## src/rtl/mipi_dphy_tx_lane_ctrl_pkg.sv

```systemverilog
// mipi_tx_pkg: FSM states, LP line encodings and HS fill bytes (MIPI_TX_CLK_LANE_EN adds clock-lane states)
package mipi_tx_pkg;
    typedef enum logic [3:0] {
        ST_STOP, ST_LPX, ST_PREPARE, ST_ZERO, ST_SYNC, ST_HST, ST_TRAIL, ST_EXIT
`ifdef MIPI_TX_CLK_LANE_EN
        , ST_CLK_LPX, ST_CLK_PREP, ST_CLK_PRE, ST_CLK_POST
`endif
    } state_t;
    localparam logic [1:0] LP11 = 2'b11;
    localparam logic [1:0] LP01 = 2'b01;
    localparam logic [1:0] LP00 = 2'b00;
    localparam logic [7:0] SYNC_BYTE = 8'hB8;
    localparam logic [7:0] ZERO_BYTE = 8'h00;
endpackage

```

## src/rtl/mipi_dphy_tx_lane_ctrl_if.sv

```systemverilog
// mipi_dphy_tx_lane_ctrl_if: multi-lane beat stream feeding the D-PHY TX lane controller
interface mipi_dphy_tx_lane_ctrl_if #(parameter int MAX_LANES = 4);
    logic s_valid, s_ready, s_last;
    logic [8*MAX_LANES-1:0] s_data;
    modport master (output s_valid, s_data, s_last, input s_ready);
    modport slave (input s_valid, s_data, s_last, output s_ready);
endinterface

```

## src/rtl/mipi_dphy_tx_lane_ctrl_timer.sv

```systemverilog
// mipi_tx_timer: loadable down-counter; a load of v gives max(v,1) cycles until done
module mipi_tx_timer #(parameter int CNT_W = 8) (
    input  logic             clk_hs,
    input  logic             reset,
    input  logic             load,
    input  logic [CNT_W-1:0] value,
    output logic             done
);
    logic [CNT_W-1:0] cnt;
    always_ff @(posedge clk_hs) begin
        if (reset) cnt <= '0;
        else if (load) cnt <= (value == '0) ? '0 : value - CNT_W'(1);
        else if (cnt != '0) cnt <= cnt - CNT_W'(1);
    end
    assign done = cnt == '0;
endmodule

```

## src/rtl/mipi_dphy_tx_lane_ctrl.sv

```systemverilog
// mipi_dphy_tx_lane_ctrl: D-PHY TX data-lane sequencer; MIPI_TX_CLK_LANE_EN adds clock-lane control
module mipi_dphy_tx_lane_ctrl
    import mipi_tx_pkg::*;
#(
    parameter int MAX_LANES = 4,
    parameter int CNT_W     = 8
) (
    input  logic                   clk_hs,
    input  logic                   reset,
    input  logic                   enable,
    input  logic [3:0]             num_active_lanes,
    input  logic [CNT_W-1:0]       t_lpx,
    input  logic [CNT_W-1:0]       t_prepare,
    input  logic [CNT_W-1:0]       t_zero,
    input  logic [CNT_W-1:0]       t_trail,
    input  logic [CNT_W-1:0]       t_exit,
`ifdef MIPI_TX_CLK_LANE_EN
    input  logic [CNT_W-1:0]       t_clk_pre,
    input  logic [CNT_W-1:0]       t_clk_post,
    output logic                   clk_hs_en,
    output logic                   clk_lp_p,
    output logic                   clk_lp_n,
`endif
    mipi_dphy_tx_lane_ctrl_if.slave s,
    output logic [8*MAX_LANES-1:0] hs_data,
    output logic [MAX_LANES-1:0]   hs_en,
    output logic [MAX_LANES-1:0]   lp_p,
    output logic [MAX_LANES-1:0]   lp_n,
    output logic                   busy,
    output logic                   underrun
);
`ifdef MIPI_TX_CLK_LANE_EN
    localparam state_t START = ST_CLK_LPX;
    localparam state_t POST  = ST_CLK_POST;
`else
    localparam state_t START = ST_LPX;
    localparam state_t POST  = ST_EXIT;
`endif
    state_t state, nxt;
    logic done, load, fire, rdy, hs;
    logic [CNT_W-1:0] tval;
    logic [MAX_LANES-1:0] act, eff, m;
    logic [1:0] lp;
    logic [3:0] n;
    assign n = (num_active_lanes == 4'd0) ? 4'd1 :
               (int'(num_active_lanes) > MAX_LANES) ? 4'(MAX_LANES) : num_active_lanes;
    always_comb begin
        eff = '0;
        for (int i = 0; i < MAX_LANES; i++) eff[i] = i < int'(n);
    end
    // lane mask is taken live on the STOP exit edge, then frozen for the burst
    assign m = (state == ST_STOP) ? eff : act;
    assign s.s_ready = rdy;
    assign fire = s.s_valid && rdy;
    always_comb begin
        nxt = state;
        case (state)
            ST_STOP:     if (enable && s.s_valid) nxt = START;
`ifdef MIPI_TX_CLK_LANE_EN
            ST_CLK_LPX:  if (done) nxt = ST_CLK_PREP;
            ST_CLK_PREP: if (done) nxt = ST_CLK_PRE;
            ST_CLK_PRE:  if (done) nxt = ST_LPX;
            ST_CLK_POST: if (done) nxt = ST_EXIT;
`endif
            ST_LPX:      if (done) nxt = ST_PREPARE;
            ST_PREPARE:  if (done) nxt = ST_ZERO;
            ST_ZERO:     if (done) nxt = ST_SYNC;
            ST_SYNC:     nxt = s.s_valid ? ST_HST : ST_TRAIL;
            ST_HST:      if (!rdy || !s.s_valid) nxt = ST_TRAIL;
            ST_TRAIL:    if (done) nxt = POST;
            ST_EXIT:     if (done) nxt = ST_STOP;
            default:     nxt = ST_STOP;
        endcase
    end
    assign load = nxt != state;
    assign tval = (nxt == ST_LPX) ? t_lpx : (nxt == ST_PREPARE) ? t_prepare :
                  (nxt == ST_ZERO) ? t_zero : (nxt == ST_TRAIL) ? t_trail :
`ifdef MIPI_TX_CLK_LANE_EN
                  (nxt == ST_CLK_LPX) ? t_lpx : (nxt == ST_CLK_PREP) ? t_prepare :
                  (nxt == ST_CLK_PRE) ? t_clk_pre : (nxt == ST_CLK_POST) ? t_clk_post :
`endif
                  t_exit;
    assign lp = (nxt == ST_LPX) ? LP01 :
                (nxt inside {ST_PREPARE, ST_ZERO, ST_SYNC, ST_HST, ST_TRAIL}) ? LP00 : LP11;
    assign hs = nxt inside {ST_ZERO, ST_SYNC, ST_HST, ST_TRAIL};
    mipi_tx_timer #(.CNT_W(CNT_W)) timer (
        .clk_hs(clk_hs), .reset(reset), .load(load), .value(tval), .done(done)
    );
    // outputs are registered from the next state so they line up with it
    always_ff @(posedge clk_hs) begin
        if (reset) begin
            state    <= ST_STOP;
            act      <= '0;
            hs_data  <= '0;
            hs_en    <= '0;
            lp_p     <= '1;
            lp_n     <= '1;
            rdy      <= 1'b0;
            busy     <= 1'b0;
            underrun <= 1'b0;
        end else begin
            state <= nxt;
            act   <= m;
            busy  <= nxt != ST_STOP;
            rdy   <= (nxt == ST_SYNC) || (nxt == ST_HST && !(fire && s.s_last));
            if (rdy && !s.s_valid) underrun <= 1'b1;
            for (int i = 0; i < MAX_LANES; i++) begin
                hs_en[i] <= m[i] && hs;
                lp_p[i]  <= !m[i] || lp[1];
                lp_n[i]  <= !m[i] || lp[0];
                hs_data[8*i+:8] <= !m[i] ? 8'h00 :
                                   (nxt == ST_ZERO) ? ZERO_BYTE :
                                   (nxt == ST_SYNC) ? SYNC_BYTE :
                                   (nxt == ST_HST) ? s.s_data[8*i+:8] :
                                   (nxt == ST_TRAIL) ? ((state == ST_TRAIL) ? hs_data[8*i+:8] : {8{~hs_data[8*i+7]}}) :
                                   8'h00;
            end
        end
    end
`ifdef MIPI_TX_CLK_LANE_EN
    always_ff @(posedge clk_hs) begin
        if (reset) begin
            clk_hs_en <= 1'b0;
            clk_lp_p  <= 1'b1;
            clk_lp_n  <= 1'b1;
        end else begin
            clk_hs_en <= !(nxt inside {ST_STOP, ST_EXIT, ST_CLK_LPX, ST_CLK_PREP});
            clk_lp_p  <= nxt inside {ST_STOP, ST_EXIT};
            clk_lp_n  <= nxt inside {ST_STOP, ST_EXIT, ST_CLK_LPX};
        end
    end
`endif
endmodule
```

## src/flat_wrapper.sv

```systemverilog
// flat-port wrapper written by rule: the top's interface ports become plain ports
module mipi_dphy_tx_lane_ctrl_flat import mipi_tx_pkg::*;
#(
    parameter int MAX_LANES = 4,
    parameter int CNT_W     = 8
)
  (clk_hs, reset, enable, num_active_lanes, t_lpx, t_prepare, t_zero, t_trail, t_exit, hs_data, hs_en, lp_p, lp_n, busy, underrun, s_s_valid, s_s_data, s_s_last, s_s_ready);
  mipi_dphy_tx_lane_ctrl_if #(.MAX_LANES(MAX_LANES)) s_i ();
  input  logic clk_hs;
  input  logic reset;
  input  logic enable;
  input  logic [3:0] num_active_lanes;
  input  logic [CNT_W-1:0] t_lpx;
  input  logic [CNT_W-1:0] t_prepare;
  input  logic [CNT_W-1:0] t_zero;
  input  logic [CNT_W-1:0] t_trail;
  input  logic [CNT_W-1:0] t_exit;
  output logic [8*MAX_LANES-1:0] hs_data;
  output logic [MAX_LANES-1:0] hs_en;
  output logic [MAX_LANES-1:0] lp_p;
  output logic [MAX_LANES-1:0] lp_n;
  output logic busy;
  output logic underrun;
  input wire logic [$bits(s_i.s_valid)-1:0] s_s_valid;
  input wire logic [$bits(s_i.s_data)-1:0] s_s_data;
  input wire logic [$bits(s_i.s_last)-1:0] s_s_last;
  output wire logic [$bits(s_i.s_ready)-1:0] s_s_ready;
  assign s_i.s_valid = s_s_valid;
  assign s_i.s_data = s_s_data;
  assign s_i.s_last = s_s_last;
  assign s_s_ready = s_i.s_ready;
  mipi_dphy_tx_lane_ctrl #(.MAX_LANES(MAX_LANES), .CNT_W(CNT_W)) u_core (.clk_hs(clk_hs), .reset(reset), .enable(enable), .num_active_lanes(num_active_lanes), .t_lpx(t_lpx), .t_prepare(t_prepare), .t_zero(t_zero), .t_trail(t_trail), .t_exit(t_exit), .s(s_i), .hs_data(hs_data), .hs_en(hs_en), .lp_p(lp_p), .lp_n(lp_n), .busy(busy), .underrun(underrun));
endmodule
```

## config.mk

```make
export PLATFORM = asap7
export DESIGN_NAME = mipi_dphy_tx_lane_ctrl_flat
export DESIGN_NICKNAME = d
export VERILOG_FILES = /design/src/rtl/mipi_dphy_tx_lane_ctrl_pkg.sv /design/src/rtl/mipi_dphy_tx_lane_ctrl_if.sv /design/src/rtl/mipi_dphy_tx_lane_ctrl_timer.sv /design/src/rtl/mipi_dphy_tx_lane_ctrl.sv /design/src/flat_wrapper.sv
export SDC_FILE = /design/constraint.sdc
export NUM_CORES = 1
export LEC_CHECK = 0
export BUFFER_PORTS_ARGS = -buffer_cell BUFx2_ASAP7_75t_R
export CAP_MARGIN = 15
export CORE_MARGIN = 1
export CORE_UTILIZATION = 30
export CORNER = WC
export DETAILED_ROUTE_END_ITERATION = 7
export PLACE_DENSITY = 0.62
export SKIP_CTS_REPAIR_TIMING = 1
export SLEW_MARGIN = 40
export SYNTH_ARGS = -nofsm -noshare
export SYNTH_HDL_FRONTEND = slang
export SYNTH_SLANG_ARGS = --single-unit
```

## constraint.sdc

```tcl
# times in ps, capacitances in fF
create_clock -name clk_hs -period 740 [get_ports clk_hs]
set_input_delay 74 -clock clk_hs [delete_from_list [all_inputs] [get_ports clk_hs]]
set_output_delay 74 -clock clk_hs [all_outputs]
set_load 0.5 [all_outputs]
```

## asap7_excerpts/config.mk

```make
# Excerpt of asap7/config.mk
# The design's config.mk overrides what is set with ?=.
export DONT_USE_CELLS          = *x1p*_ASAP7* *xp*_ASAP7*
export DONT_USE_CELLS          += SDF* ICG*
export IO_PLACER_H             ?= M4
export IO_PLACER_V             ?= M5
export MIN_ROUTING_LAYER       ?= M2
export MIN_CLK_ROUTING_LAYER   ?= M4
export MAX_ROUTING_LAYER       ?= M7
```

## asap7_excerpts/tech.lef

```lef
# Excerpt of asap7/lef/asap7_tech_1x_201209.lef
LAYER M1
  TYPE ROUTING ;
  DIRECTION VERTICAL ;
  PITCH 0.036 ;
  WIDTH 0.018 ;
END M1
LAYER M2
  TYPE ROUTING ;
  DIRECTION HORIZONTAL ;
  WIDTH 0.018 ;
  PITCH 0.045 0.036 ;
END M2
LAYER M3
  TYPE ROUTING ;
  DIRECTION VERTICAL ;
  PITCH 0.036 ;
  WIDTH 0.018 ;
END M3
LAYER M4
  TYPE ROUTING ;
  DIRECTION HORIZONTAL ;
  PITCH 0.048 ;
  WIDTH 0.024 ;
END M4
LAYER M5
  TYPE ROUTING ;
  DIRECTION VERTICAL ;
  PITCH 0.048 ;
  WIDTH 0.024 ;
END M5
LAYER M6
  TYPE ROUTING ;
  DIRECTION HORIZONTAL ;
  PITCH 0.064 ;
  WIDTH 0.032 ;
END M6
LAYER M7
  TYPE ROUTING ;
  DIRECTION VERTICAL ;
  PITCH 0.064 ;
  WIDTH 0.032 ;
  TYPE ROUTING ;
  DIRECTION VERTICAL ;
END M7
# Excerpt of asap7/lef/asap7sc7p5t_28_R_1x_220121a.lef
SITE asap7sc7p5t
  CLASS CORE ;
  SIZE 0.054 BY 0.270 ;
END asap7sc7p5t
```

## asap7_excerpts/setRC.tcl

```tcl
# Excerpt of asap7/setRC.tcl
# kohm/um and fF/um, for estimates until the routed wires are extracted.
set_layer_rc -layer M2 -resistance 4.62311E-02 -capacitance 1.84542E-01
set_layer_rc -layer M3 -resistance 3.63251E-02 -capacitance 1.53955E-01
set_layer_rc -layer M4 -resistance 2.03083E-02 -capacitance 1.89434E-01
set_layer_rc -layer M5 -resistance 1.93005E-02 -capacitance 1.71593E-01
set_layer_rc -layer M6 -resistance 1.18619E-02 -capacitance 1.76146E-01
set_layer_rc -layer M7 -resistance 1.25311E-02 -capacitance 1.47030E-01
set_wire_rc -signal -resistance 3.23151E-02 -capacitance 1.73323E-01
set_wire_rc -clock -resistance 5.13971E-02 -capacitance 1.44549E-01
```

## asap7_excerpts/cells.lib

```liberty
/* Excerpt of the cell library that the flow read, with its values unchanged. It holds, for a
   selection of cell families, the type with the most instances after synthesis of the first run. It
   also covers part of the worst setup path after layout of the first run. Some of that path's arcs
   have their delay table, in full. Of an arc's conditions, only those that set its delay on the
   path are kept. Further tables are examples, with their first few index points only. Units and
   nominal conditions, the same in each file, are given once. Everything else is left out. */
/* asap7/lib/NLDM/asap7sc7p5t_AO_RVT_SS_nldm_211120.lib.gz */
library (asap7sc7p5t_AO_RVT_SS_nldm_211120) {
  delay_model : table_lookup;
  capacitive_load_unit (1,ff);
  leakage_power_unit : "1pW";
  time_unit : "1ps";
  voltage_unit : "1V";
  nom_temperature : 100;
  nom_voltage : 0.63;
  operating_conditions (PVT_0P63V_100C) {
    process : 1;
    temperature : 100;
    voltage : 0.63;
  }
  lu_table_template (delay_template_7x7_x1) {
    variable_1 : input_net_transition;
    variable_2 : total_output_net_capacitance;
  }
  cell (AO21x1_ASAP7_75t_R) {
    area : 0.08748;
    leakage_power () {
      value : 1595.57;
    }
    pin (Y) {
      direction : output;
      function : "(A1 * A2) + (B)";
      max_capacitance : 46.08;
    }
    pin (A1) {
      direction : input;
      capacitance : 0.514506;
    }
    pin (A2) {
      direction : input;
      capacitance : 0.528252;
    }
    pin (B) {
      direction : input;
      capacitance : 0.529141;
    }
  }
  cell (AO221x1_ASAP7_75t_R) {
    area : 0.1458;
    pin (Y) {
      direction : output;
      function : "(A1 * A2) + (B1 * B2) + (C)";
      max_capacitance : 46.08;
      timing () {
        related_pin : "B2";
        timing_sense : positive_unate;
        timing_type : combinational;
        when : "(A1 * !A2 * B1 * !C)";
        cell_fall (delay_template_7x7_x1) {
          index_1 ("5, 10, 20, 40, 80, 160, 320");
          index_2 ("0.72, 1.44, 2.88, 5.76, 11.52, 23.04, 46.08");
          values ( \
            "42.0585, 47.5843, 56.6553, 72.2076, 100.883, 156.88, 268.359", \
            "43.2921, 48.7795, 57.8064, 73.4063, 102.088, 158.085, 269.523", \
            "45.54, 51.0851, 60.1481, 75.7065, 104.389, 160.391, 271.875", \
            "51.1972, 56.6679, 65.7959, 81.328, 110.071, 166.089, 277.475", \
            "60.9836, 66.6007, 75.6949, 91.3767, 120.084, 176.087, 287.57", \
            "74.1044, 80.0071, 89.4116, 105.432, 134.682, 190.893, 302.338", \
            "91.331, 97.6809, 107.542, 123.858, 153.166, 209.675, 321.967" \
          );
        }
      }
    }
    pin (A1) {
      direction : input;
      capacitance : 0.437155;
    }
    pin (A2) {
      direction : input;
      capacitance : 0.404668;
    }
    pin (B1) {
      direction : input;
      capacitance : 0.483656;
    }
    pin (B2) {
      direction : input;
      capacitance : 0.451061;
    }
    pin (C) {
      direction : input;
      capacitance : 0.447895;
    }
  }
}
/* asap7/lib/NLDM/asap7sc7p5t_INVBUF_RVT_SS_nldm_220122.lib.gz */
library (asap7sc7p5t_INVBUF_RVT_SS_nldm_211120) {
  cell (INVx1_ASAP7_75t_R) {
    area : 0.04374;
    leakage_power () {
      value : 707.158;
    }
    pin (Y) {
      direction : output;
      function : "!A";
      max_capacitance : 46.08;
    }
    pin (A) {
      direction : input;
      capacitance : 0.578766;
    }
  }
}
/* asap7/lib/NLDM/asap7sc7p5t_SEQ_RVT_SS_nldm_220123.lib */
library (asap7sc7p5t_SEQ_RVT_SS_nldm_220123) {
  power_lut_template (passive_power_template_7x1) {
    variable_1 : input_transition_time;
  }
  cell (DFFHQNx1_ASAP7_75t_R) {
    area : 0.2916;
    leakage_power () {
      value : 3148.24;
    }
    pin (QN) {
      direction : output;
      function : "IQN";
      max_capacitance : 46.08;
    }
    pin (CLK) {
      direction : input;
      capacitance : 0.446638;
      internal_power () {
        when : "(!D * !QN)";
        fall_power (passive_power_template_7x1) {
          index_1 ("5, 10, 20");
          values ( \
            "0.451302, 0.449199, 0.445102" \
          );
        }
      }
    }
    pin (D) {
      direction : input;
      capacitance : 0.524726;
    }
    ff (IQN,IQNN) {
      clocked_on : "CLK";
      next_state : "!D";
    }
  }
}
/* asap7/lib/NLDM/asap7sc7p5t_SIMPLE_RVT_SS_nldm_211120.lib.gz */
library (asap7sc7p5t_SIMPLE_RVT_SS_nldm_211120) {
  lu_table_template (delay_template_7x7_x1) {
    variable_1 : input_net_transition;
    variable_2 : total_output_net_capacitance;
  }
  cell (AND3x1_ASAP7_75t_R) {
    area : 0.08748;
    pin (Y) {
      direction : output;
      function : "(A * B * C)";
      max_capacitance : 46.08;
      timing () {
        related_pin : "A";
        timing_sense : positive_unate;
        timing_type : combinational;
        cell_fall (delay_template_7x7_x1) {
          index_1 ("5, 10, 20, 40, 80, 160, 320");
          index_2 ("0.72, 1.44, 2.88, 5.76, 11.52, 23.04, 46.08");
          values ( \
            "20.3433, 24.3182, 31.5829, 45.6314, 73.5266, 129.198, 240.483", \
            "22.1466, 26.0418, 33.3103, 47.3759, 75.2738, 130.938, 242.223", \
            "25.5733, 29.5653, 36.8528, 50.918, 78.8124, 134.488, 245.773", \
            "31.5268, 35.6471, 42.928, 56.9762, 84.9954, 140.314, 251.56", \
            "39.0155, 43.3676, 50.9563, 65.2074, 92.8051, 148.729, 260.008", \
            "48.3919, 53.1003, 61.0556, 75.4453, 103.541, 159.415, 270.581", \
            "59.8164, 65.1734, 73.7563, 88.4899, 116.659, 172.32, 283.826" \
          );
        }
      }
    }
    pin (A) {
      direction : input;
      capacitance : 0.548668;
    }
    pin (B) {
      direction : input;
      capacitance : 0.511133;
    }
    pin (C) {
      direction : input;
      capacitance : 0.510343;
    }
  }
  cell (OR3x1_ASAP7_75t_R) {
    area : 0.08748;
    pin (Y) {
      direction : output;
      function : "(A) + (B) + (C)";
      max_capacitance : 46.08;
      timing () {
        related_pin : "B";
        timing_sense : positive_unate;
        timing_type : combinational;
        cell_fall (delay_template_7x7_x1) {
          index_1 ("5, 10, 20, 40, 80, 160, 320");
          index_2 ("0.72, 1.44, 2.88, 5.76, 11.52, 23.04, 46.08");
          values ( \
            "42.4077, 47.9222, 56.9502, 72.4398, 101.04, 156.972, 268.35", \
            "43.5176, 49.032, 58.0555, 73.559, 102.169, 158.074, 269.471", \
            "45.6194, 51.1394, 60.1678, 75.676, 104.29, 160.214, 271.598", \
            "49.9718, 55.5064, 64.4964, 80.0209, 108.62, 164.55, 275.939", \
            "57.4705, 63.2275, 72.5394, 88.192, 116.881, 172.776, 284.184", \
            "68.266, 74.3146, 83.9435, 100.062, 129.31, 185.488, 296.961", \
            "84.5039, 91.0734, 101.278, 117.925, 147.395, 203.894, 316.015" \
          );
        }
      }
    }
    pin (A) {
      direction : input;
      capacitance : 0.549179;
    }
    pin (B) {
      direction : input;
      capacitance : 0.510903;
    }
    pin (C) {
      direction : input;
      capacitance : 0.511424;
    }
  }
}
```

== Word level (Yosys, flattened, before mapping) ==
Cells that the tools add are included.
Storage, ports and cells
  register bits: 63
  output and inout port bits: 47
  word-level logic and storage cells: 128
Operators by class
  $add $sub $neg: 2
  order comparisons: 5
  equality and inequality tests: 16
  muxes and demuxes: 37
  bitwise operators: 8
  reduce and logical (&&, ||, !) cells: 43
Operator list (count)
  $mux 8: 23
  $mux 4: 10
  $pmux 4 s8: 1
  $eq 4x3->1 const B: 7
  $eq 4x2->1 const B: 4
  $logic_not 8->1: 2
  $reduce_or 4->1: 4
  $sub 8x1->8 const B: 2
  $reduce_or 3->1: 4
  $logic_or 1x1->1: 10
  $logic_and 1x1->1: 9
  $eq 4x1->1 const B: 2
  $logic_not 4->1: 2
  $lt 1x4->1 const A: 2
  $lt 2x4->1 const A: 2
  $not 1->1: 8
  $reduce_bool 4->1: 2
  $reduce_bool 8->1: 1
  $logic_not 1->1: 7
  $mux 2: 3
  $reduce_bool 5->1: 1
  $gt 4x3->1 const B: 1
  $ne 4x2->1 const B: 1
  $ne 4x4->1: 1
  other kinds (2): 2

== Logic depth before layout (Yosys ltp) ==
Gate-level depths: netlist of the first run.
  word-level depth: 12
  mapped depth: 12
  mapped depth without buffers: 9

== Modules after synthesis ==
From an unflattened synthesis of the first run, not the netlist that was laid out.
Unflattened totals
  cell total of the unflattened synthesis: 405
  area, all modules: 55.491 um2
By module, submodules not included
  mipi_dphy_tx_lane_ctrl: times used 1, cells each 343, area an instance 46.962 um2, sequential area each 15.746 um2
  mipi_tx_timer: times used 1, cells each 62, area an instance 8.529 um2, sequential area each 2.333 um2

== Worst setup path before layout of the first run ==
No wires, ideal clock.
  path type: flip-flop to flip-flop
  from: register u_core.timer.cnt[0]
  to: register u_core.timer.cnt[5]
  setup time: 8.2 ps
  data arrival time: 653.6 ps
  required time: 731.8 ps
  setup slack: 78.1 ps
  cell stages (with the launch flop): 13
  cells stage by stage: DFFHQNx1 AND3x1 BUFx6f AND2x4 AO32x1 BUFx6f OR3x1 OA211x2 AO221x1 OR5x1 AO21x1 OA211x2 BUFx3
Between the ends
  cells in the longest elaborated chain, start to end: 11
  elaborated cells between the ends (all ways): 24
Ends and longest elaborated chain
  start, declared: line mipi_dphy_tx_lane_ctrl_timer.sv:9  | logic [CNT_W-1:0] cnt;
  start signal, assigned: line mipi_dphy_tx_lane_ctrl_timer.sv:12  | else if (load) cnt <= (value == '0) ? '0 : value - CNT_W'(1);
  start signal, assigned: line mipi_dphy_tx_lane_ctrl_timer.sv:13  | else if (cnt != '0) cnt <= cnt - CNT_W'(1);
  $logic_not 8->1: line mipi_dphy_tx_lane_ctrl_timer.sv:15  | assign done = cnt == '0;
  $mux 4 (on tied branches)
  $pmux 4 s8: line mipi_dphy_tx_lane_ctrl.sv:57  | case (state)
  $eq 4x3->1: line mipi_dphy_tx_lane_ctrl.sv:77  | (nxt == ST_ZERO) ? t_zero : (nxt == ST_TRAIL) ? t_trail :
  $mux 8 (2 in series): line mipi_dphy_tx_lane_ctrl.sv:77
  $mux 8 (2 in series): line mipi_dphy_tx_lane_ctrl.sv:76  | assign tval = (nxt == ST_LPX) ? t_lpx : (nxt == ST_PREPARE) ? t_prepare :
  $sub 8x1->8 or $logic_not 8->1 (tied branches): line mipi_dphy_tx_lane_ctrl_timer.sv:12
  $mux 8 (2 in series): line mipi_dphy_tx_lane_ctrl_timer.sv:12
Parallel ways exist; a longest one is shown, timed or not. The select of a mux whose other input is x is not followed.
A chain may end at the register's enable or synchronous reset.

== Final worst setup path of the first run ==
  from: register u_core.timer.cnt[0]
  to: register u_core.timer.cnt[6]
The elaborated chain is that of the path after synthesis.

== The excerpt's cells in the synthesized netlist of the first run ==
Instances and area
  AO21x1: count 64, area 5.599 um2
  DFFHQNx1: count 62, area 18.079 um2
  INVx1: count 55, area 2.406 um2
  AND3x1: count 15, area 1.312 um2
  OR3x1: count 10, area 0.875 um2
  AO221x1: count 4, area 0.583 um2
  other types (30): count 225, area 23.780 um2
  total: count 435, area 52.634 um2

== Slew, load and delay along the final worst setup path of the first run ==
Extracted parasitics: loads include the wires, and delays are computed at the effective capacitance, not at the whole load.
Start of the path
  path type: flip-flop to flip-flop
  launch clock arrival: 88.5 ps
Arcs
  DFFHQNx1: pins CLK -> QN, edges rise -> fall, input wire delay 0.0 ps, input transition 31.5 ps, output load 4.45 fF, cell delay 109.7 ps, arrival at the output 198.3 ps
  AND3x1: pins A -> Y, edges fall -> fall, input wire delay 0.6 ps, input transition 72.8 ps, output load 7.18 fF, cell delay 70.2 ps, arrival at the output 269.0 ps
  AND2x4: pins A -> Y, edges fall -> fall, input wire delay 0.7 ps, input transition 80.7 ps, output load 1.74 fF, cell delay 51.1 ps, arrival at the output 320.9 ps
  AO32x1: pins A3 -> Y, edges fall -> fall, input wire delay 0.1 ps, input transition 14.8 ps, output load 5.63 fF, cell delay 75.3 ps, arrival at the output 396.2 ps
  OR3x1: pins B -> Y, edges fall -> fall, input wire delay 0.9 ps, input transition 68.6 ps, output load 3.05 fF, cell delay 70.9 ps, arrival at the output 468.0 ps
  OA211x2: pins B -> Y, edges fall -> fall, input wire delay 0.5 ps, input transition 43.7 ps, output load 0.60 fF, cell delay 62.4 ps, arrival at the output 530.9 ps
  AO221x1: pins B2 -> Y, edges fall -> fall, input wire delay 0.1 ps, input transition 20.7 ps, output load 3.25 fF, cell delay 62.2 ps, arrival at the output 593.2 ps
  OR5x1: pins E -> Y, edges fall -> fall, input wire delay 0.2 ps, input transition 45.5 ps, output load 2.49 fF, cell delay 92.5 ps, arrival at the output 686.0 ps
  OA211x2: pins A2 -> Y, edges fall -> fall, input wire delay 0.3 ps, input transition 45.9 ps, output load 0.56 fF, cell delay 56.3 ps, arrival at the output 742.6 ps
  AO221x1: pins C -> Y, edges fall -> fall, input wire delay 0.1 ps, input transition 19.9 ps, output load 0.57 fF, cell delay 46.8 ps, arrival at the output 789.4 ps
End of the path
  data arrival time: 789.4 ps
  required time: 828.5 ps
  setup slack: 39.1 ps

==> results of run 1 <==
## metal layers
| layer | GRT usage | share of wire |
|---|---|---|
| M5 | 0.0268 | 0.051 |
| M2 | 0.157 | 0.40 |
| M4 | 0.0282 | 0.12 |
| M3 | 0.119 | 0.42 |
| M6 | 0 | 0 |
| M7 | 0 | 0 |
## synthesized netlist by cell type, drive strengths merged (5+ instances only)
cell,n,area [um^2]
OR3,10,0.875
AND4,6,0.612
OA211,45,5.25
NOR2,10,0.875
OA31,5,1.09
OA21,12,1.22
OR2,7,0.612
INV,55,2.41
AOI21,5,0.583
AND2,23,2.07
NAND2,18,1.57
AO21,64,5.60
AND3,15,1.31
XNOR2,7,1.12
BUF,53,4.07
DFFHQN,62,18.1
## kinds of logic (layout without fill, tap and decap cells)
kind of cell / count (synthesis) / in the layout
AO/OA/AOI/OAI: 155 / 155
XOR/XNOR: 8 / 8
buffers and inverters: 108 / 206
AND/OR/NAND/NOR: 102 / 102
flip-flops: 62 / 62
## worst max-delay path, delay by kind of cell (launching register included)
family	cells	cell delay, ps
AND/OR/NAND/NOR	4	285
flip-flops	1	110
AO/OA/AOI/OAI	5	303
## stage by stage
step / cell area, um^2 / hold WS (ps) / instances / util
4_1_cts: 64.0 / 15.9 / 627 / 0.375
2_1_floorplan: 52.6 / 81.6 / 435 / -
5_1_grt: 64.3 / 13.2 / 629 / 0.377
3_3_place_gp: 61.1 / 89.8 / 611 / 0.358
3_5_place_dp: 61.1 / 91.0 / 611 / 0.358
6_report: 64.3 / 17.7 / 629 / 0.377
## worst min-delay path by stage
stage | slack (ps) | depth (start not counted) | endpoint
floorplan | 82 | 1 | u_core.act[0]
global placement | 90 | 1 | u_core.act[0]
detailed placement | 91 | 1 | u_core.act[0]
CTS | 16 | 2 | u_core.state[1]
global route | 13 | 2 | u_core.underrun
finish | 18 | 2 | u_core.state[1]
## cells in the final DEF, fill, tap and decap left out, types with 3 or more instances in the layout
cell        n
AND2x2     22
AND3x1     15
AND4x1      6
AO21x1     64
AO221x1     4
AO22x1      4
AO32x1      4
AOI21x1     5
BUFx10      3
BUFx2     133
BUFx24      3
BUFx4       9
DFFHQNx1   62
INVx1      55
NAND2x1    18
NOR2x1     10
NOR3x1      3
OA211x2    45
OA21x2     12
OA31x2      5
OAI21x1     3
OR2x2       7
OR3x1      10
OR4x1       4
XNOR2x2     7
## registers in the layout, indices dropped and copies added, names as in the netlist
name	flops
u_core.hs_en	4
u_core.lp_p	4
u_core.lp_n	4
u_core.state	3
u_core.busy	1
u_core.underrun	1
u_core.timer.cnt	8
u_core.hs_data	32
u_core.s.s_ready	1
u_core.act	4
## power breakdown
group	switching [W]	internal, W	leakage (nW)	total, W
Combinational	0.0000540	0.0000524	632	0.000107
Sequential	0.00000696	0.0000913	167	0.0000984
Clock	0.0000289	0.0000640	59.2	0.0000929
## cell type report
cell class	instances	area share
tap	96	0.0435
sequential	62	0.281
inverter	55	0.0374
multi-input combinational	265	0.437
clock buffer	16	0.0460
timing repair buffer	135	0.155
==> out/metrics.csv, run 1 <==
metric;value;unit
outcome;finished clean;
Post-Syn Area;52.6;um^2
drt total wl;1.30;mm
pwr dens;4640;nW/um^2
startpoint types;flop;
TritonCTS Sinks;62;
top_reg_cell synth;DFFHQNx1;
worst setup margin;39.1;ps
Vias;4182;
Worst-Skew Late Latency;89;ps
setup slack, reg-to-reg;39;ps
Final TNS setup;0;ps
initial DRC count;117;
I/O pins;128;
async set-or-reset flop fraction in the synthesized netlist;0;
Mapped Nets;516;
Power Total;0.000298;W
FF-to-FF Start;u_core.timer.cnt[0];
end point of the critical path;u_core.timer.cnt[6];
Final Max Slew Viols;0;
WL M3;550;um
Core Rows;48;
core area;171;um^2
register area;18.1;um^2
worst reg2reg endpoint;u_core.timer.cnt[6];
ant diodes;0;
CTS H-Tree Depth;3;
path depth of the worst reg2reg path;9;
Num CTS Buffers;9;
routed length on M2;518;um
adder-cell share of the synthesized area;0;
Synth-to-Final Area Change;22.2;%
clock skew;6.09;ps
Slowest cell on crit path;DFFHQNx1;
IO Port Bufs;127;
Worst EP arrival;789;ps
ANT nets after route;0;
DR WL M4;159;um
min Tclk post-route;701;ps
Synth Register Bits;62;
DRC;0;
critical path, cell by cell;AND3x1 > AND2x4 > AO32x1 > OR3x1 > OA211x2 > AO221x1 > OR5x1 > OA211x2 > AO221x1;
RSZ-0062 raised after global routing;false;
Yosys cell types;36;
Syn. warnings;1;
share of cells above drive strength 1;0.477;
Layout Nets;609;
filler cell count;870;
CP max stage delay;110;ps
dpl hpwl;1.05;mm
WS Path Type;flop to flop;
Leak;859;nW
achievable frequency;1.43;GHz
Initial Utilization;0.308;
Seq/Total Area, Yosys;0.343;
worst slew pin tran;166;ps
fin crit share;0.947;
Avg Vias per Cell;6.65;
Post-Place Setup Slack;45.2;ps
largest net degree at the start of global routing;36;
die area;232;um^2
CTS clock-pin slew for the worst setup and hold paths;33;ps
Worst slew margin;0.480;
worst-path fanout max;8;
first drt pass iteration count;4;
DR WL/cell;2.06;um
XOR/XNOR Fraction of Synth Area;0.0244;
maximum vdd drop;0.00139;V
die height;15.2;um
Cells after Synth;435;
area of the multi-input gates;28.1;um^2
crit path from;u_core.timer.cnt[0];
setup violators final;0;
via count of the first global-routing pass;4001;
Data required, critical path;829;ps
syn_area_per_cell;0.121;um^2
Worst setup EP type;flop;
clk buf depth;2;
root buf cell;BUFx4;
CTS tree;built;
HP Class;input pin to flop;
Die W;15.2;um
Final Wtd Congestion;0.601;
largest family of logic cells by synthesized area;compound AO/OA/AOI/OAI gates;
Compound-Gate Fraction of Synth Area;0.327;
hold_sp;reset;
final hold violation count;0;
number of max-cap violations;0;
total track usage;0.0672;
grt ovf;0;
Simple-Gate Fraction of Synth Area;0.183;
first-pass GRT wire length;1.98;mm
Note: power is estimated with default switching activity, not from simulation.
==> inputs of run 2 (changes only) <==
--- a/config.mk
+++ b/config.mk
@@ -10,6 +10,7 @@
 export CORE_MARGIN = 1
 export CORE_UTILIZATION = 30
 export CORNER = WC
+export CTS_BUF_LIST = BUFx2_ASAP7_75t_R
 export DETAILED_ROUTE_END_ITERATION = 7
 export PLACE_DENSITY = 0.62
 export SKIP_CTS_REPAIR_TIMING = 1
==> run 2 against run 1 <==
Net effect:
- clock skew is 3.9 ps higher
- cell count is 0.16% higher
- global-route usage hardly changed
- sequential power is 0.4% lower
- maximum frequency hardly changed
- clock power is 55% lower
- critical path type unchanged
- critical endpoint unchanged
==> out/metrics.csv, run 2 (synthesis results as in run 1) <==
metric;value;unit;change
GRT M4 Usage;0.0282;;unchanged
first drt pass iteration count;4;;unchanged
CTS tree;built;;
routed length on M2;513;um;-0.97%
CTS H-Tree Depth;3;;unchanged
hold_sp;s_s_valid;;
most common cell after layout, fill and taps aside;BUFx2;;
Worst-Skew Late Latency;96;ps;+7 ps
maximum vdd drop;0.00111;V;-20%
end of the worst hold path;u_core.underrun;;
ant diodes;0;;unchanged
Slowest cell on crit path;DFFHQNx1;;
Worst setup EP type;flop;;
Final Wtd Congestion;0.601;;unchanged
TritonCTS Sinks;62;;unchanged
fin crit share;0.947;;about the same
Data required, critical path;838;ps;+10 ps
die height;15.2;um;unchanged
die area;232;um^2;unchanged
Synth-to-Final Area Change;18.9;%;
Num CTS Buffers;9;;unchanged
sw frac;0.365;;+0.0637
outcome;finished clean;;
family with the most delay on the worst path;compound AO/OA/AOI/OAI gates;;
path depth of the worst reg2reg path;9;;unchanged
global routing's busiest layer;M2;;
Avg Vias per Cell;6.67;;+0.39%
worst setup margin;38.9;ps;-0.265 ps
Layout Nets;610;;+0.16%
clk buf depth;2;;unchanged
clock power share;0.168;;-0.143
IO Port Bufs;127;;unchanged
number of max-cap violations;0;;unchanged
WS Path Type;flop to flop;;
max reg flops;32;;unchanged
net load switching power;0.0000898;W;about the same
I/O pins;128;;unchanged
worst reg2reg endpoint;u_core.timer.cnt[6];;
ANT nets after route;0;;unchanged
FF-to-FF Start;u_core.timer.cnt[0];;
Leak;816;nW;-5.0%
Final Max Slew Viols;0;;unchanged
Comb pwr share;0.433;;+0.074
total track usage;0.0670;;-0.000212
Core Rows;48;;unchanged
Vias;4205;;+0.55%
HP Class;input pin to flop;;
CP max stage delay;115;ps;+5 ps
Worst slew margin;0.482;;+0.00206
worst slew pin tran;166;ps;-0.660 ps
DR WL/cell;2.05;um;-0.39%
Die W;15.2;um;unchanged
setup slack, reg-to-reg;39;ps;about the same
Worst EP arrival;799;ps;+10 ps
routing usage on M2;0.157;;about the same
hold depth;3;;+1
worst-path fanout max;8;;unchanged
Initial Utilization;0.308;;unchanged
WP buf/inv;0;;unchanged
WL M3;553;um;+0.55%
Pint;0.000156;W;-25%
achievable frequency;1.43;GHz;about the same
CTS clock-pin slew for the worst setup and hold paths;49;ps;+16 ps
RSZ-0062 raised after global routing;false;;
routing usage on M3;0.118;;-0.00106
root buf cell;BUFx2;;
DRC;0;;unchanged
via count of the first global-routing pass;4000;;-0.025%
Final TNS setup;0;ps;unchanged
core area;171;um^2;unchanged
Top Registers;u_core.hs_data (32), u_core.timer.cnt (8);;
startpoint types;flop;;
setup violators final;0;;unchanged
first-pass GRT wire length;1.98;mm;-0.35%
most frequent cells in the layout;BUFx2, AO21x1, DFFHQNx1, INVx1, OA211x2;;
part of the power in registers;0.398;;+0.068
largest net degree at the start of global routing;36;;unchanged
critical path, cell by cell;AND3x1 > AND2x4 > AO32x1 > OR3x1 > OA211x2 > AO221x1 > OR5x1 > OA211x2 > AO221x1;;
pwr dens;3940;nW/um^2;-15%
min Tclk post-route;701;ps;+0.265 ps
largest register by flop count;u_core.hs_data;;
drt total wl;1.29;mm;-0.23%
number of cells on the critical path;9;;unchanged
final hold violation count;0;;unchanged
Post-Place Setup Slack;45.2;ps;unchanged
share of cells above drive strength 1;0.478;;+0.000980
grt ovf;0;;unchanged
DR WL M4;162;um;+1.9%
dpl hpwl;1.05;mm;unchanged
clock skew;9.95;ps;+3.86 ps
initial DRC count;126;;+7.7%
run 2: cell type report:
type                       count  area, um^2
multi-input combinational    265        28.1
timing repair buffer         136        10.1
fill                         877         108
tap                           96        2.80
clock buffer                   9       0.656
sequential                    62        18.1
inverter                      55        2.41
clock inverter                 7       0.496
run 2: power groups by stage:
stage / Combinational [W] / Sequential [W] / Clock (W)
final: 0.000107 / 0.0000980 / 0.0000415
after global routing: 0.000112 / 0.0000985 / 0.0000449
after CTS: 0.000106 / 0.0000979 / 0.0000421
after detailed placement: 0.000106 / 0.000101 / 0
after global placement: 0.000106 / 0.000101 / 0
after floorplan: 0.0000927 / 0.000100 / 0
run 2: how the worst max path moves through the flow:
stage / end / startpoint
6_report: u_core.timer.cnt[6] / u_core.timer.cnt[0]
5_1_grt: u_core.timer.cnt[6] / u_core.timer.cnt[0]
4_1_cts: u_core.timer.cnt[6] / u_core.timer.cnt[0]
3_5_place_dp: u_core.timer.cnt[6] / u_core.timer.cnt[0]
3_3_place_gp: u_core.timer.cnt[6] / u_core.timer.cnt[0]
2_1_floorplan: u_core.timer.cnt[5] / u_core.timer.cnt[0]
run 2: per-stage QoR:
step	util	hold slack, ps	power, W	cell area, um^2	cells
floorplan	-	81.6	0.000193	52.6	435
global placement	0.358	89.8	0.000207	61.1	611
detailed placement	0.358	91.0	0.000207	61.1	611
CTS	0.364	3.76	0.000246	62.2	627
global route	0.366	18.5	0.000255	62.6	630
finish	0.366	27.8	0.000246	62.6	630
run 2: per-layer routing:
layer,vias up,share of wire
M1,1685,-
M2,2164,0.40
M3,297,0.43
M4,59,0.13
M5,0,0.047
M6,0,0
M7,-,0
run 2: worst register-to-register path: cells and delay by family (launching register included):
family | cells | stage delay [ps]
flip-flops | 1 | 115
AO/OA/AOI/OAI | 5 | 303
AND/OR/NAND/NOR | 4 | 287
